**src/rtl/mc_pkg.sv**
```systemverilog
// Shared types for the mc_accum_core multi-cycle accumulator CPU: opcodes,
// CTYPE function codes, controller states and the immediate sign-extender.
package mc_pkg;

    typedef enum logic [3:0] {
        OP_LOAD  = 4'd0,
        OP_STORE = 4'd1,
        OP_JUMP  = 4'd2,
        OP_BZ    = 4'd4,
        OP_CTYPE = 4'd8,
        OP_ADDI  = 4'd12,
        OP_SUBI  = 4'd13,
        OP_ANDI  = 4'd14,
        OP_ORI   = 4'd15
    } opcode_e;

    typedef enum logic [3:0] {
        F_MOVETO   = 4'd0,
        F_MOVEFROM = 4'd1,
        F_ADD      = 4'd2,
        F_SUB      = 4'd3,
        F_AND      = 4'd4,
        F_OR       = 4'd5,
        F_NOT      = 4'd6,
        F_NOP      = 4'd7
    } func_e;

    typedef enum logic [2:0] {
        FETCH  = 3'd0,
        DECODE = 3'd1,
        EXEC   = 3'd2,
        MEM    = 3'd3,
        WB     = 3'd4,
        HALT   = 3'd5
    } state_e;

    // Sign-extend the low w bits of v to 64 bits; callers truncate to DATA_W.
    function automatic logic [63:0] sext(input logic [63:0] v, input int w);
        logic signed [63:0] t;
        t = $signed(v << (64 - w));
        return t >>> (64 - w);
    endfunction

endpackage

```
**src/rtl/mc_regfile.sv**
```systemverilog
// NREG x DATA_W register file: one combinational read port, an R0 tap for
// the accumulator, one synchronous write port, async clear.
module mc_regfile #(
    parameter int DATA_W = 16,
    parameter int NREG   = 8,
    localparam int RW    = $clog2(NREG)
) (
    input  logic              clk,
    input  logic              rst,
    input  logic              we,
    input  logic [RW-1:0]     waddr,
    input  logic [DATA_W-1:0] wdata,
    input  logic [RW-1:0]     raddr,
    output logic [DATA_W-1:0] rdata,
    output logic [DATA_W-1:0] r0
);

    logic [NREG-1:0][DATA_W-1:0] regs;

    always_ff @(posedge clk or posedge rst) begin
        if (rst) begin
            regs <= '0;
        end else if (we) begin
            regs[waddr] <= wdata;
        end
    end

    assign rdata = regs[raddr];
    assign r0    = regs[0];

endmodule

```
**src/rtl/mc_accum_core.sv**
```systemverilog
// Multi-cycle accumulator CPU with a req/ack memory port. Define
// ILLEGAL_TRAP_EN to trap illegal opcodes into HALT and expose the halted port.
module mc_accum_core
    import mc_pkg::*;
#(
    parameter int DATA_W   = 16,
    parameter int NREG     = 8,
    parameter int RESET_PC = 0,
    localparam int ADDR_W  = DATA_W - 4
) (
    input  logic              clk,
    input  logic              rst,
    output logic              mem_req,
    output logic              mem_we,
    output logic [ADDR_W-1:0] mem_addr,
    output logic [DATA_W-1:0] mem_wdata,
    input  logic [DATA_W-1:0] mem_rdata,
    input  logic              mem_ack,
    output logic              retire,
    output logic [ADDR_W-1:0] pc_dbg,
    output logic [DATA_W-1:0] acc_dbg,
    output logic              zero_flag
`ifdef ILLEGAL_TRAP_EN
    ,
    output logic              halted
`endif
);

    localparam int RW = $clog2(NREG);

    state_e            state, state_nx;
    logic [ADDR_W-1:0] pc, pc_nx, addr;
    logic [DATA_W-1:0] ir, a_reg, alu_out, alu_res, mdr, acc, rdata, wdata, imm;
    logic [RW-1:0]     ridx, waddr;
    opcode_e           op;
    func_e             func;
    logic              we, req, req_we, retire_c;

    assign op   = opcode_e'(ir[DATA_W-1 -: 4]);
    assign func = func_e'(ir[3:0]);
    assign addr = ir[ADDR_W-1:0];
    assign ridx = ir[ADDR_W-1 -: RW];
    assign imm  = DATA_W'(sext(64'(addr), ADDR_W));

    mc_regfile #(.DATA_W(DATA_W), .NREG(NREG)) u_rf (
        .clk   (clk),
        .rst   (rst),
        .we    (we),
        .waddr (waddr),
        .wdata (wdata),
        .raddr (ridx),
        .rdata (rdata),
        .r0    (acc)
    );

    always_comb begin
        alu_res = acc;
        case (op)
            OP_CTYPE: begin
                case (func)
                    F_MOVEFROM: alu_res = a_reg;
                    F_ADD:      alu_res = acc + a_reg;
                    F_SUB:      alu_res = acc - a_reg;
                    F_AND:      alu_res = acc & a_reg;
                    F_OR:       alu_res = acc | a_reg;
                    F_NOT:      alu_res = ~a_reg;
                    default:    alu_res = acc;
                endcase
            end
            OP_ADDI: alu_res = acc + imm;
            OP_SUBI: alu_res = acc - imm;
            OP_ANDI: alu_res = acc & imm;
            OP_ORI:  alu_res = acc | imm;
            default: alu_res = acc;
        endcase
    end

    always_comb begin
        state_nx = state;
        pc_nx    = pc;
        req      = 1'b0;
        req_we   = 1'b0;
        retire_c = 1'b0;
        we       = 1'b0;
        waddr    = '0;
        wdata    = alu_out;
        case (state)
            FETCH: begin
                req = 1'b1;
                if (mem_ack) state_nx = DECODE;
            end
            DECODE: begin
                pc_nx = pc + ADDR_W'(1);
                case (op)
                    OP_JUMP: begin
                        pc_nx    = addr;
                        retire_c = 1'b1;
                        state_nx = FETCH;
                    end
                    OP_BZ: begin
                        if (acc == '0) pc_nx = addr;
                        retire_c = 1'b1;
                        state_nx = FETCH;
                    end
                    OP_LOAD, OP_STORE: state_nx = MEM;
                    OP_CTYPE, OP_ADDI, OP_SUBI, OP_ANDI, OP_ORI: state_nx = EXEC;
                    default: begin
`ifdef ILLEGAL_TRAP_EN
                        state_nx = HALT;
`else
                        retire_c = 1'b1;
                        state_nx = FETCH;
`endif
                    end
                endcase
            end
            EXEC: state_nx = WB;
            MEM: begin
                req    = 1'b1;
                req_we = (op == OP_STORE);
                if (mem_ack) begin
                    if (op == OP_STORE) begin
                        retire_c = 1'b1;
                        state_nx = FETCH;
                    end else begin
                        state_nx = WB;
                    end
                end
            end
            WB: begin
                // EXEC leaves R0 in alu_out for non-writing CTYPE funcs, so always write.
                we       = 1'b1;
                retire_c = 1'b1;
                state_nx = FETCH;
                if (op == OP_LOAD) wdata = mdr;
                if (op == OP_CTYPE && func == F_MOVETO) waddr = ridx;
            end
            HALT: state_nx = HALT;
            default: state_nx = FETCH;
        endcase
    end

    always_ff @(posedge clk or posedge rst) begin
        if (rst) begin
            state   <= FETCH;
            pc      <= ADDR_W'(RESET_PC);
            ir      <= '0;
            a_reg   <= '0;
            alu_out <= '0;
            mdr     <= '0;
        end else begin
            state <= state_nx;
            pc    <= pc_nx;
            if (state == FETCH && mem_ack) ir <= mem_rdata;
            if (state == DECODE) a_reg <= rdata;
            if (state == EXEC) alu_out <= alu_res;
            if (state == MEM && mem_ack && op == OP_LOAD) mdr <= mem_rdata;
        end
    end

    // Reset must drop the request in the same instant, not at the next edge.
    assign mem_req   = req & ~rst;
    assign mem_we    = req_we & ~rst;
    assign mem_addr  = (state == MEM) ? addr : pc;
    assign mem_wdata = acc;
    assign retire    = retire_c & ~rst;
    assign pc_dbg    = pc;
    assign acc_dbg   = acc;
    assign zero_flag = (acc == '0);
`ifdef ILLEGAL_TRAP_EN
    assign halted    = (state == HALT);
`endif

endmodule

```
**config.mk**
```make
export PLATFORM = asap7
export DESIGN_NAME = mc_accum_core
export DESIGN_NICKNAME = d
export VERILOG_FILES = /design/src/rtl/mc_pkg.sv /design/src/rtl/mc_regfile.sv /design/src/rtl/mc_accum_core.sv
export SDC_FILE = /design/constraint.sdc
export NUM_CORES = 1
export LEC_CHECK = 0
export ABC_AREA = 1
export BUFFER_PORTS_ARGS = -buffer_cell BUFx2_ASAP7_75t_R
export CAP_MARGIN = 40
export CORE_MARGIN = 1
export CORE_UTILIZATION = 40
export CORNER = TC
export CTS_BUF_LIST = BUFx8_ASAP7_75t_R
export CTS_CLUSTER_SIZE = 25
export DETAILED_ROUTE_END_ITERATION = 16
export GPL_TIMING_DRIVEN = 0
export SLEW_MARGIN = 10
export SYNTH_ARGS = -nofsm -noshare
export SYNTH_HDL_FRONTEND = slang
export SYNTH_SLANG_ARGS = --single-unit
```
**constraint.sdc**
```tcl
# times in ps, capacitances in fF
create_clock -name clk -period 2480 [get_ports clk]
set_input_delay 744 -clock clk [delete_from_list [all_inputs] [get_ports clk]]
set_output_delay 744 -clock clk [all_outputs]
set_load 5 [all_outputs]
```
==> results of run 1 <==
-- cells in the final DEF, fill, tap and decap left out, types with 12 or more instances in the layout --
master                   netlist  layout
TIEHIx1_ASAP7_75t_R            1     207
NAND2x2_ASAP7_75t_R           13      13
OR3x1_ASAP7_75t_R             14      14
BUFx8_ASAP7_75t_R              0      30
OAI22x1_ASAP7_75t_R           19      19
NOR2x1_ASAP7_75t_R           239     239
NAND2x1_ASAP7_75t_R          115     115
AOI21x1_ASAP7_75t_R           73      73
DFFASRHQNx1_ASAP7_75t_R      207     207
AO21x1_ASAP7_75t_R           411     411
AOI22x1_ASAP7_75t_R           12      12
NAND3x1_ASAP7_75t_R           20      20
AO221x1_ASAP7_75t_R           15      15
BUFx2_ASAP7_75t_R            128     206
INVx1_ASAP7_75t_R            154     160
OAI21x1_ASAP7_75t_R           61      61
OA211x2_ASAP7_75t_R           13      13
AND3x1_ASAP7_75t_R            72      72
AND2x2_ASAP7_75t_R            47      47
OA21x2_ASAP7_75t_R            64      64
XOR2x2_ASAP7_75t_R            27      27
-- cell families (layout without fill, tap and decap cells) --
logic type	Yosys count	after routing	synth area share
compound gates	672	672	0.303
simple gates	545	545	0.231
buf+inv	302	425	0.0830
flops	207	207	0.355
xor+xnor	34	34	0.0248
fa+ha+maj	5	5	0.00395
other cells	1	207	0.000198
-- per-stage QoR --
step	worst slack (ps)	area (sq um)	hold slack, ps
2_1_floorplan	228	230	56.3
3_3_place_gp	20.8	241	59.6
3_5_place_dp	848	243	58.7
4_1_cts	847	248	60.3
5_1_grt	841	248	62.5
6_report	847	248	61.2
-- report_power, final --
group	internal [mW]	switching, mW
logic	0.00120	0.00481
registers	0.0558	0
clock network	0.0419	0.0361
-- layout make-up --
| cell class | count | area (sq um) |
|---|---|---|
| Tap cell | 172 | 5.02 |
| Sequential cell | 207 | 78.5 |
| Multi-Input combinational cell | 1256 | 124 |
| Tie cell | 207 | 9.05 |
| Fill cell | 2881 | 297 |
| Timing Repair Buffer | 82 | 7.32 |
| Clock buffer | 30 | 5.25 |
| Clock inverter | 11 | 0.612 |
| Buffer | 142 | 11.3 |
| Inverter | 160 | 7.16 |
-- per-layer routing --
layer / part of all wire / GRT usage / up-vias
M4: 0.11 / 0.0301 / 156
M7: 0 / 0 / -
M5: 0.024 / 0.0198 / 0
M6: 0 / 0 / 0
M1: - / - / 6305
M2: 0.37 / 0.267 / 9977
M3: 0.50 / 0.235 / 1116
-- worst paths after layout --
kind / from / cells after the start / to
max in group asynchronous: rst / 5 / alu_out[13]
max reg2reg: ir[0] / 16 / alu_out[8]
min reg2reg: alu_out[1] / 1 / alu_out[1]
max: rst / 4 / mem_req
min in group asynchronous: rst / 2 / pc_dbg[5]
min: alu_out[1] / 1 / alu_out[1]
-- critical path, stage by stage --
cell                delay (ps)
BUFx2_ASAP7_75t_R           21
INVx4_ASAP7_75t_R           50
OA21x2_ASAP7_75t_R          37
BUFx2_ASAP7_75t_R           27
-- cells in the mapped netlist (10+ instances only) --
cell	instances
NAND2x2_ASAP7_75t_R	13
AOI22x1_ASAP7_75t_R	12
OA211x2_ASAP7_75t_R	13
OR3x1_ASAP7_75t_R	14
INVx1_ASAP7_75t_R	154
XOR2x2_ASAP7_75t_R	27
OA21x2_ASAP7_75t_R	64
AO21x1_ASAP7_75t_R	411
AND2x2_ASAP7_75t_R	47
NOR2x1_ASAP7_75t_R	239
OAI21x1_ASAP7_75t_R	61
AO221x1_ASAP7_75t_R	15
BUFx2_ASAP7_75t_R	128
OAI22x1_ASAP7_75t_R	19
NOR2x2_ASAP7_75t_R	10
DFFASRHQNx1_ASAP7_75t_R	207
AND3x1_ASAP7_75t_R	72
NAND3x1_ASAP7_75t_R	20
NAND2x1_ASAP7_75t_R	115
AOI21x1_ASAP7_75t_R	73
==> results, run 1 <==
- By area the synthesized netlist is led by DFFASRHQNx1_ASAP7_75t_R, AO21x1_ASAP7_75t_R, NOR2x1_ASAP7_75t_R.
- The number of buffers added on ports is 78.
- Global routing finished with a remaining overflow of 0.
- The power density over cell area is 564 nW/um^2.
- The first global-routing pass estimated 9.06 mm of wire.
- VDD sags by at most 0.333 mV.
- For this run, the register share of the synthesized area comes to 0.355.
- The share of the core filled with cells is 0.456.
- TritonCTS built the clock tree.
- For this run, the detailed router's first-pass iteration total came to 4.
- The share of synthesized area in the top cell type comes to 0.355.
- The number of placed instances, taps included, is 2226.
- Counting flops per register, the top entry is u_rf.regs.
- The number of flip-flops under the largest register name is 112.
- The worst setup path is captured at an output pin.
- The TritonCTS buffer count is 27.
- Entering global routing, the biggest net connects 53 pins.
- The DRC violation total after the first TritonRoute iteration is 469.
- Measured against its own limit, the worst slew margin works out to 0.621.
- The power consumption is 140 uW.
- The synthesized instance count is 1766.
- The starting density of the core is 0.406.
- The post-route fraction of the period consumed by the critical path is 0.658.
- The share of flip-flops with an asynchronous set or reset after synthesis is 1.00.
- Once the clock tree was built, the resizer swapped 0 gates to a different size.
- The number of hold violations in the final report is 0.
- The number of violations of the max-capacitance limit is 0.
- The congestion estimate from routability-driven global placement came to 0.629.
- The placeable core area is 545 sq um.
- The vertical die dimension is 25.5 um.
- The kind of critical path is in -> out.
- The leakage power figure is 238 nW.
- Clock skew on the completed layout was measured at 6.77 ps.
- The via count of the first global-routing pass is 15200.
- Counting flops and latches in the post-synthesis netlist gives 207.
- The proportion of layout cells with a drive suffix above 1 is 0.216.
- Wires add up to 6.24 mm.
- The worst hold path class is reg -> reg.
- The maximum fanout along the worst path is 48.
- The post-CTS repair timing setup buffer count is 0.
- The most area-hungry cell type in the Yosys netlist is DFFASRHQNx1_ASAP7_75t_R.
- The cell sitting at the root of the clock tree is a BUFx8_ASAP7_75t_R.
- The final cell count without fillers is 2267.
- The area of the mapped netlist is 221 sq um.
- The antenna cell count is 0.
- Dividing the synthesized area by the synthesized cell count gives 0.125 sq um.
- The via count normalized by instance count is 7.74.
- The M4 wire length is 671 um.
- The source-to-sink clock delay at the later pin of the worst-skew pair is 87 ps.
- After detailed routing, the average wire length per cell comes to 2.75 um.
- The register-to-register setup slack is 1982 ps.
- Detailed placement ended at an HPWL of 4.88 mm.
- For the worst setup path, the data required time is 1736 ps.
- For this run, the number of Yosys warnings is 1.
- The number of max-slew violations in the final report is 0.
- The total negative slack for setup checks is 0 ps.
- The count of boundary I/O pins is 79.
- The setup-violating endpoint count in the final report is 0.
- The overall fraction of global-route tracks in use is 0.114.
- For this block, wires on M2 add up to 2.32 mm.
- The number of distinct library cells after synthesis is 43.
- Compared with the post-synthesis result, the final layout area differs by 12.3%.
- The count of nets left with antenna violations once routing finished came out at 0.
- For this run, the post-layout net count is 2105.
- The pin slew with the least headroom to its limit is 121 ps.
- The initialized floorplan defines 86 standard-cell rows.
- The M3 routed wirelength is 3.09 mm.
- STA classifies the critical path startpoint as an input pin.
- The run finished with clean final reports.
- Clock-pin slew was measured on the worst setup and hold paths at 15 ps.
- Among all flip-flop cells after synthesis, the most frequent one is DFFASRHQNx1_ASAP7_75t_R.
- The highest achievable clock rate is 612 MHz.
- The quantity of hold-fixing buffers added after cts is 0.
- In this run the number of H-tree levels came out at 1.
- Setup repair after global routing left no endpoint under its margin.
- The final critical path time including I/O delays and setup is 1633 ps.
- The via count of the routed design is 17600.
- The clock passes through at most 3 buffers.
- The total die area is 651 sq um.
- Measured along the x axis, the die boundary spans 25.5 um.
- The worst path arrival time is 889 ps.
- The clock drives 207 sinks.
- For this run, design rule violations remaining after detail routing come to 0.
No activity file was read; power rests on OpenSTA's default activity.
==> run 2: changes to the inputs <==
--- a/config.mk
+++ b/config.mk
@@ -5,7 +5,7 @@
 export SDC_FILE = /design/constraint.sdc
 export NUM_CORES = 1
 export LEC_CHECK = 0
-export ABC_AREA = 1
+export ABC_AREA = 0
 export BUFFER_PORTS_ARGS = -buffer_cell BUFx2_ASAP7_75t_R
 export CAP_MARGIN = 40
 export CORE_MARGIN = 1
==> constraint.sdc (replaced) <==
# times in ps, capacitances in fF
create_clock -name clk -period 1340 [get_ports clk]
set_input_delay 402 -clock clk [delete_from_list [all_inputs] [get_ports clk]]
set_output_delay 402 -clock clk [all_outputs]
set_load 5 [all_outputs]
==> run 2 against run 1 <==
Synthesized cell count fell by 3.8%. Global-route usage increased by 0.73 points. Largest power group is now combinational logic. Critical endpoint is now retire. Combinational power increased to 160 times the previous value. Setup slack worse by 440 ps.
==> results, run 2 <==
- TritonCTS built the clock tree.
- The startpoint type of the worst setup path is an input pin.
- After detailed routing, the number of vias per cell comes to 8.31.
- The worst path meets setup with 408 ps of slack.
- Once detail routing completed, the nets flagged for antenna violations numbered 0.
- Timing would allow up to 1070 MHz.
- The M4 wire length is 857 um.
- The maximum fanout along the worst path is 65.
- The worst setup path is captured at an output pin.
- The remaining global-route overflow is 0.
- The starting density of the core is 0.404.
- The overall fraction of global-route tracks in use is 0.121.
- The count of boundary I/O pins is 79.
- The signal on the critical path passes through BUFx2 > INVx8 > OA21x2 > BUFx2.
- The highest routed metal layer is M5.
- Measured along the y axis, the die boundary spans 25.7 um.
- The detail-routed net length per standard cell is 3.13 um.
- In the finished design, the share of the clock period the worst path needs comes to 0.695.
- The worst path arrival time is 530 ps.
- The worst-case clock buffer depth is 3.
- The critical path's largest stage delay is 35 ps.
- The length of routed wiring on M2 is 2.62 mm.
- Detailed placement ended at an HPWL of 5.11 mm.
- Entering global routing, the biggest net connects 85 pins.
- The pin slew with the least headroom to its limit is 173 ps.
- Among cell families on the critical path, the largest total delay comes from buffers and inverters.
- After the first detailed-routing iteration, the DRC count stood at 395.
- The signed area change from the synthesized netlist to the final layout is 12.4%.
- Of the post-synthesis cell area, the dominant cell type holds 0.350.
- For this design the ratio of total power to cell area is 5490 nW/um^2.
- The critical path in this run is classified as in -> out.
- The register with the most flip-flops in the layout has 112 of them.
- The library cell used most frequently in the layout, excluding fill and tap cells, is BUFx2_ASAP7_75t_R.
- The proportion of layout cells with a drive suffix above 1 is 0.387.
- The setup-violating endpoint count in the final report is 0.
- By count the netlist is led by NAND2x1_ASAP7_75t_R, OA21x2_ASAP7_75t_R, DFFASRHQNx1_ASAP7_75t_R.
- The relative slew slack is 0.460.
- For this run, the post-layout net count is 2037.
- The via count of the first global-routing pass came to 15300.
- Clock-pin slew was measured on the worst setup and hold paths at 15 ps.
- The synthesized design contains 207 register bits.
- Gates resized during post-CTS repair numbered 0.
- The count of yosys warnings during synthesis is 1.
- The later pin in the worst-skew pair is clocked with a latency of 87 ps.
- After layout, the design draws a total of 1.38 mW.
- The worst clock skew on the final layout is 6.75 ps.
- In this run the number of H-tree levels came out at 1.
- A synthesized cell averages 0.132 sq um.
- The M3 routed wirelength is 3.33 mm.
- The worst path required time is 938 ps.
- The maximum resistive drop on vdd is 1.38 mV.
- The routed layout has 18400 vias.
- The core region is 554 sq um.
- After detailed routing, the number of remaining DRC violations is 0.
- The total buffers and inverters traversed by the critical path is 3.
- The flow ran to the end, and the final reports show no timing, DRC or antenna violations.
- Sorting the synthesized cells by area gives the leading types as DFFASRHQNx1_ASAP7_75t_R, OA21x2_ASAP7_75t_R, NAND2x1_ASAP7_75t_R.
- The number of buffers added on ports is 78.
- The floorplan step defined a die boundary enclosing 658 sq um.
- For this block, the routed nets add up to 6.90 mm of wire.
- The leakage power figure is 190 nW.
- The most frequent cell on the critical path is BUFx2_ASAP7_75t_R.
- The antenna cell count is 0.
- The post-CTS repair timing setup buffer count is 0.
- The first detailed-routing pass took 5 iterations.
- The final critical path time including I/O delays and setup is 932 ps.
- Counting flops with an async set or reset pin after synthesis yields a share of 1.00.
- In the synthesized netlist, the number of instances is 1699.
- Setup repair after global routing left no endpoint under its margin.
- For this run, the leading register cell type out of synthesis is DFFASRHQNx1_ASAP7_75t_R.
- The number of hold violations in the final report is 0.
- The buffer type at the clock tree root is BUFx8_ASAP7_75t_R.
- u_rf.regs holds more flip-flops than any other register.
- The number of violations of the max-capacitance limit is 0.
- After synthesis, the netlist uses 45 different library cells.
- The number of placement rows is 87.
- The largest total area in the synthesized netlist belongs to DFFASRHQNx1_ASAP7_75t_R.
- The worst hold path class is reg -> reg.
- The number of hold buffers added after CTS was 0.
- The most common cell in the synthesized netlist is NAND2x1_ASAP7_75t_R.
- For this run, the register share of the synthesized area comes to 0.350.
- Routability-driven placement finished with a final weighted congestion of 0.626.
- Counting the buffers created by CTS gives 27.
- The largest individual stage delay along the critical path comes from the cell OA21x2_ASAP7_75t_R.
- The number of max-slew violations in the final report is 0.
- The clock drives 207 sinks.
- The worst setup slack after placement is 408 ps.
- The top cell types in the final layout, fill and taps aside, are BUFx2_ASAP7_75t_R, NAND2x1_ASAP7_75t_R, OA21x2_ASAP7_75t_R, DFFASRHQNx1_ASAP7_75t_R, TIEHIx1_ASAP7_75t_R.
- The first global-routing pass estimated 9.78 mm of wire.
- Summing every instance area after synthesis gives 224 sq um.
- The die width is 25.7 um.
## run 2: cell count changes after synthesis, sizes merged, moves of 16 or more
cell   previous run  this run
OR2               1        34
OA21             64       221
NAND2           128       234
AOI21            73        31
XNOR2             4        47
OA211            13        79
BUF             142       174
OAI21            61        23
AO32              1        17
NOR2            249        49
AO21            411       137
OR3              14        73
INV             160        99
XOR2             30        11
## run 2: kinds of logic (layout without fill, tap and decap cells)
logic type	Yosys count	count (layout)	share of synthesized area
compound gates	599	599	0.300
other cells	1	207	0.000195
fa+ha+maj	17	17	0.0109
flops	207	207	0.350
xor+xnor	58	58	0.0418
buf+inv	273	401	0.0782
simple gates	544	544	0.219
## run 2: where the power goes
part	switching, mW	total (mW)	internal [mW]	leakage (nW)
sequential	0.0374	0.220	0.183	32.6
clock	0.0721	0.163	0.0906	9.10
combinational	0.553	0.998	0.445	148
## run 2: layer usage
metal  global-route usage  up-vias
M3                  0.244     1359
M6                      0        0
M7                      0        -
M4                 0.0357      130
M1                      -     6309
M5                 0.0132        0
M2                  0.296    10600
## run 2: final cells by class
type	instances	area (sq um)
inverters	99	4.43
plain buffers	174	13.2
well taps	174	5.07
clock inverters	12	0.773
fillers	2864	303
repair buffers	81	6.71
tie cells	207	9.05
clock buffers	35	6.12
multi-input cells	1218	128
flip-flops and latches	207	78.5
## run 2: final timing paths
check / slack [ps] / cells past startpoint / startpoint / end
min: 61 / 1 / alu_out[1] / alu_out[1]
min in group asynchronous: 330 / 2 / rst / state[2]
min reg2reg: 61 / 1 / alu_out[1] / alu_out[1]
max in group asynchronous: 888 / 3 / rst / u_rf.regs[115]
max: 408 / 4 / rst / retire
max reg2reg: 747 / 15 / ir[12] / alu_out[14]
## run 2: per-stage QoR
step                instance area (sq um)  std cells  utilization  setup TNS, ps  hold WS, ps
floorplan                             233       1905            -              0         57.8
global placement                      244       2157        0.440          -1.68         59.7
detailed placement                    245       2159        0.441              0         61.0
CTS                                   252       2206        0.454              0         60.9
global route                          252       2207        0.454              0         62.1
finish                                252       2207        0.454              0         60.7
==> run 3: changes to the inputs <==
==> constraint.sdc (replaced) <==
# times in ps, capacitances in fF
create_clock -name clk -period 956 [get_ports clk]
set_input_delay 286.8 -clock clk [delete_from_list [all_inputs] [get_ports clk]]
set_output_delay 286.8 -clock clk [all_outputs]
set_load 5 [all_outputs]
==> run 3 against run 2 <==
Sequential cell count did not move. Cell count barely moved. Power rose by 39%. Clock-buffer cell count fell by 1. Hold slack got worse by 0.64 ps. Routed wire length fell by 0.68%. Critical path depth rose by 1. Largest cell class unchanged. Largest power group unchanged. Critical path type unchanged. Combinational power rose by 39%. Non-clock buffer count fell by 1. Clock power rose by 36%.
==> results, run 3 (synthesis results as in run 2) <==
- In the routed layout, each cell is associated on average with a via count of 8.24.
- The count of unresolved DRC violations after routing is 0.
- The final routed wirelength across all metal layers is 6.85 mm.
- The finished layout holds 2205 standard cells, fillers aside.
- The critical path capture point type is an output pin.
- After clock tree synthesis, the clock-pin slew on the worst setup and hold paths is 14 ps.
- The number of hold violations in the final report is 0.
- For the worst setup path, the data arrival time is 463 ps.
- The relative contribution of the clock network to total power is 0.115.
- For this design, the sink count on the clock tree is 207.
- The estimated wirelength of the detail-placed design is 5.09 mm.
- For this configuration, the core starts out at a cell density of 0.404.
- The critical path in this run is classified as in -> out.
- The register-to-register setup slack is 377 ps.
- Relative to the synthesized area, the layout overhead comes to 12.2%.
- Of the total power, combinational logic draws 0.725.
- The post-route fraction of the period consumed by the critical path is 0.784.
- The final critical path time including I/O delays and setup is 750 ps.
- In this run the most critical hold path is launched from alu_out[11].
- The leakage power figure is 189 nW.
- The via count of the first global-routing pass is 15400.
- The placeable core area is 554 sq um.
- Dividing the detail-routed wire length by the instance count gives 3.11 um.
- The setup slack of the critical path after layout is 206 ps.
- Once the clock tree was built, the resizer swapped 0 gates to a different size.
- The first TritonRoute pass finished after 6 iterations.
- The source-to-sink clock delay at the later pin of the worst-skew pair is 91 ps.
- Post-CTS timing repair inserted 0 buffers for setup.
- The routability-driven placement congestion ratio is 0.622.
- The flow ran to the end, and the final reports show no timing, DRC or antenna violations.
- The number of placement rows is 87.
- The number of max-slew violations in the final report was 0.
- Once placement completed, the tool counted placed cells totaling 2159.
- Along the worst hold path, the cell count comes to 1.
- The residual antenna-violating net count after detailed routing is 0.
- The register with the most flip-flops in the layout has 112 of them.
- The path class of the tightest hold or removal check is reg -> reg.
- Entering global routing, the biggest net connects 87 pins.
- The pin slew with the least headroom to its limit is 214 ps.
- The DRC violation total after the first TritonRoute iteration is 382.
- The capture point of the worst reg-to-reg path is alu_out[14].
- The leading cell type in the layout, fill and taps excluded is BUFx2_ASAP7_75t_R.
- Of the total power, registers draw 0.160.
- The internal portion of the total power is 1.00 mW.
- For this design the top-level I/O count stands at 79.
- The worst register-to-register path begins at ir[12].
- The worst hold margin is 60.1 ps.
- The vertical die dimension is 25.7 um.
- The worst pin sits at a relative slew slack of 0.331.
- The number of levels the H-tree was split into is 1.
- TritonCTS built the clock tree.
- The proportion of layout cells with a drive suffix above 1 is 0.384.
- The number of antenna diodes in the final layout is 0.
- The net switching power is 920 uW.
- The first global-routing pass estimated 9.73 mm of wire.
- Setup violations remaining at the end of the flow were counted as 0.
- Setup repair after global routing left no endpoint under its margin.
- The number of cells on the worst reg-to-reg path is 15.
- Input and output buffers added on the ports amount to 78.
- The final layout contains 2036 nets.
- Data on the critical path is required at its endpoint by 669 ps.
- The quantity of hold-fixing buffers added after cts is 0.
- The highest achievable clock rate is 1330 MHz.
- Across the run, the number of max-cap violations was 0.
- The power consumption is 1.92 mW.
- The clock arrives with 8.79 ps of skew.
- After global routing the overflow that remains totals 0.
- Clock tree synthesis selected as its root buffer the cell BUFx8_ASAP7_75t_R.
- Across every metal layer, demand over resource in global routing totals 0.120.
- Power spread over the standard cell area amounts to 7650 nW/um^2.
- The maximum resistive drop on vdd is 2.03 mV.
- The die width is 25.7 um.
- No sink is reached through more buffers than the 3 on the longest clock path.
- Of all nets on the critical path, the largest fanout is 63.
- The worst setup path is launched from an input pin.
- The via count of the routed design is 18200.
- The top cell types in the final layout, fill and taps aside, are BUFx2_ASAP7_75t_R, NAND2x1_ASAP7_75t_R, OA21x2_ASAP7_75t_R, DFFASRHQNx1_ASAP7_75t_R, TIEHIx1_ASAP7_75t_R.
- Timing analysis after detailed placement gives a worst setup slack of 210 ps.
- Of the total power, the share spent switching nets is 0.479.
- The worst hold path terminates at alu_out[11].
- The register with the most flip-flops is u_rf.regs.
- Counting the buffers created by CTS gives 27.
- The die covers 658 sq um.
## run 3: cell count changes in the layout (fill, tap and decap cells not counted)
| cell | previous run | this run |
|---|---|---|
| INVx1_ASAP7_75t_R | 101 | 106 |
| BUFx8_ASAP7_75t_R | 35 | 34 |
| INVx3_ASAP7_75t_R | 4 | 2 |
| BUFx6f_ASAP7_75t_R | 6 | 5 |
| INVx2_ASAP7_75t_R | 4 | 1 |
## run 3: worst max-delay path: stages
cell	delay [ps]
BUFx2_ASAP7_75t_R	25
INVx8_ASAP7_75t_R	33
BUFx24_ASAP7_75t_R	47
OA21x2_ASAP7_75t_R	27
BUFx2_ASAP7_75t_R	27
## run 3: worst max-delay path by stage
| stage | end | start | depth (start not counted) |
|---|---|---|---|
| after global routing | retire | rst | 5 |
| final | retire | rst | 5 |
| after global placement | retire | rst | 4 |
| after CTS | retire | rst | 5 |
| after detailed placement | retire | rst | 5 |
| after floorplan | retire | rst | 2 |
## run 3: final cells by class
class                           instances  area, sq um
Fill cell                            2945          303
Tap cell                              174         5.07
Inverter                               99         4.43
Clock buffer                           34         5.95
Clock inverter                         12        0.671
Sequential cell                       207         78.5
Multi-Input combinational cell       1218          128
Tie cell                              207         9.05
Buffer                                174         13.2
Timing Repair Buffer                   80         6.56
## run 3: layer usage
metal / track usage / wire (um) / vias up
M6: 0 / 1 / 0
M2: 0.297 / 2550 / 10300
M4: 0.0431 / 957 / 162
M7: 0 / 0 / -
M5: 0.0151 / 125 / 6
M1: - / - / 6305
M3: 0.233 / 3210 / 1390
## run 3: power groups by stage
| stage | Clock, mW | Combinational [mW] | Sequential (mW) |
|---|---|---|---|
| finish | 0.221 | 1.39 | 0.307 |
| global route | 0.232 | 1.44 | 0.309 |
| CTS | 0.222 | 1.38 | 0.306 |
| detailed placement | 0 | 1.38 | 0.310 |
| global placement | 0 | 1.37 | 0.310 |
| floorplan | 0 | 1.15 | 0.299 |
## run 3: stage by stage
step / TNS [ps] / cell area (sq um) / util
floorplan: 0 / 233 / -
global placement: -5.77 / 244 / 0.440
detailed placement: 0 / 245 / 0.441
CTS: 0 / 251 / 0.453
global route: 0 / 251 / 0.453
finish: 0 / 251 / 0.453
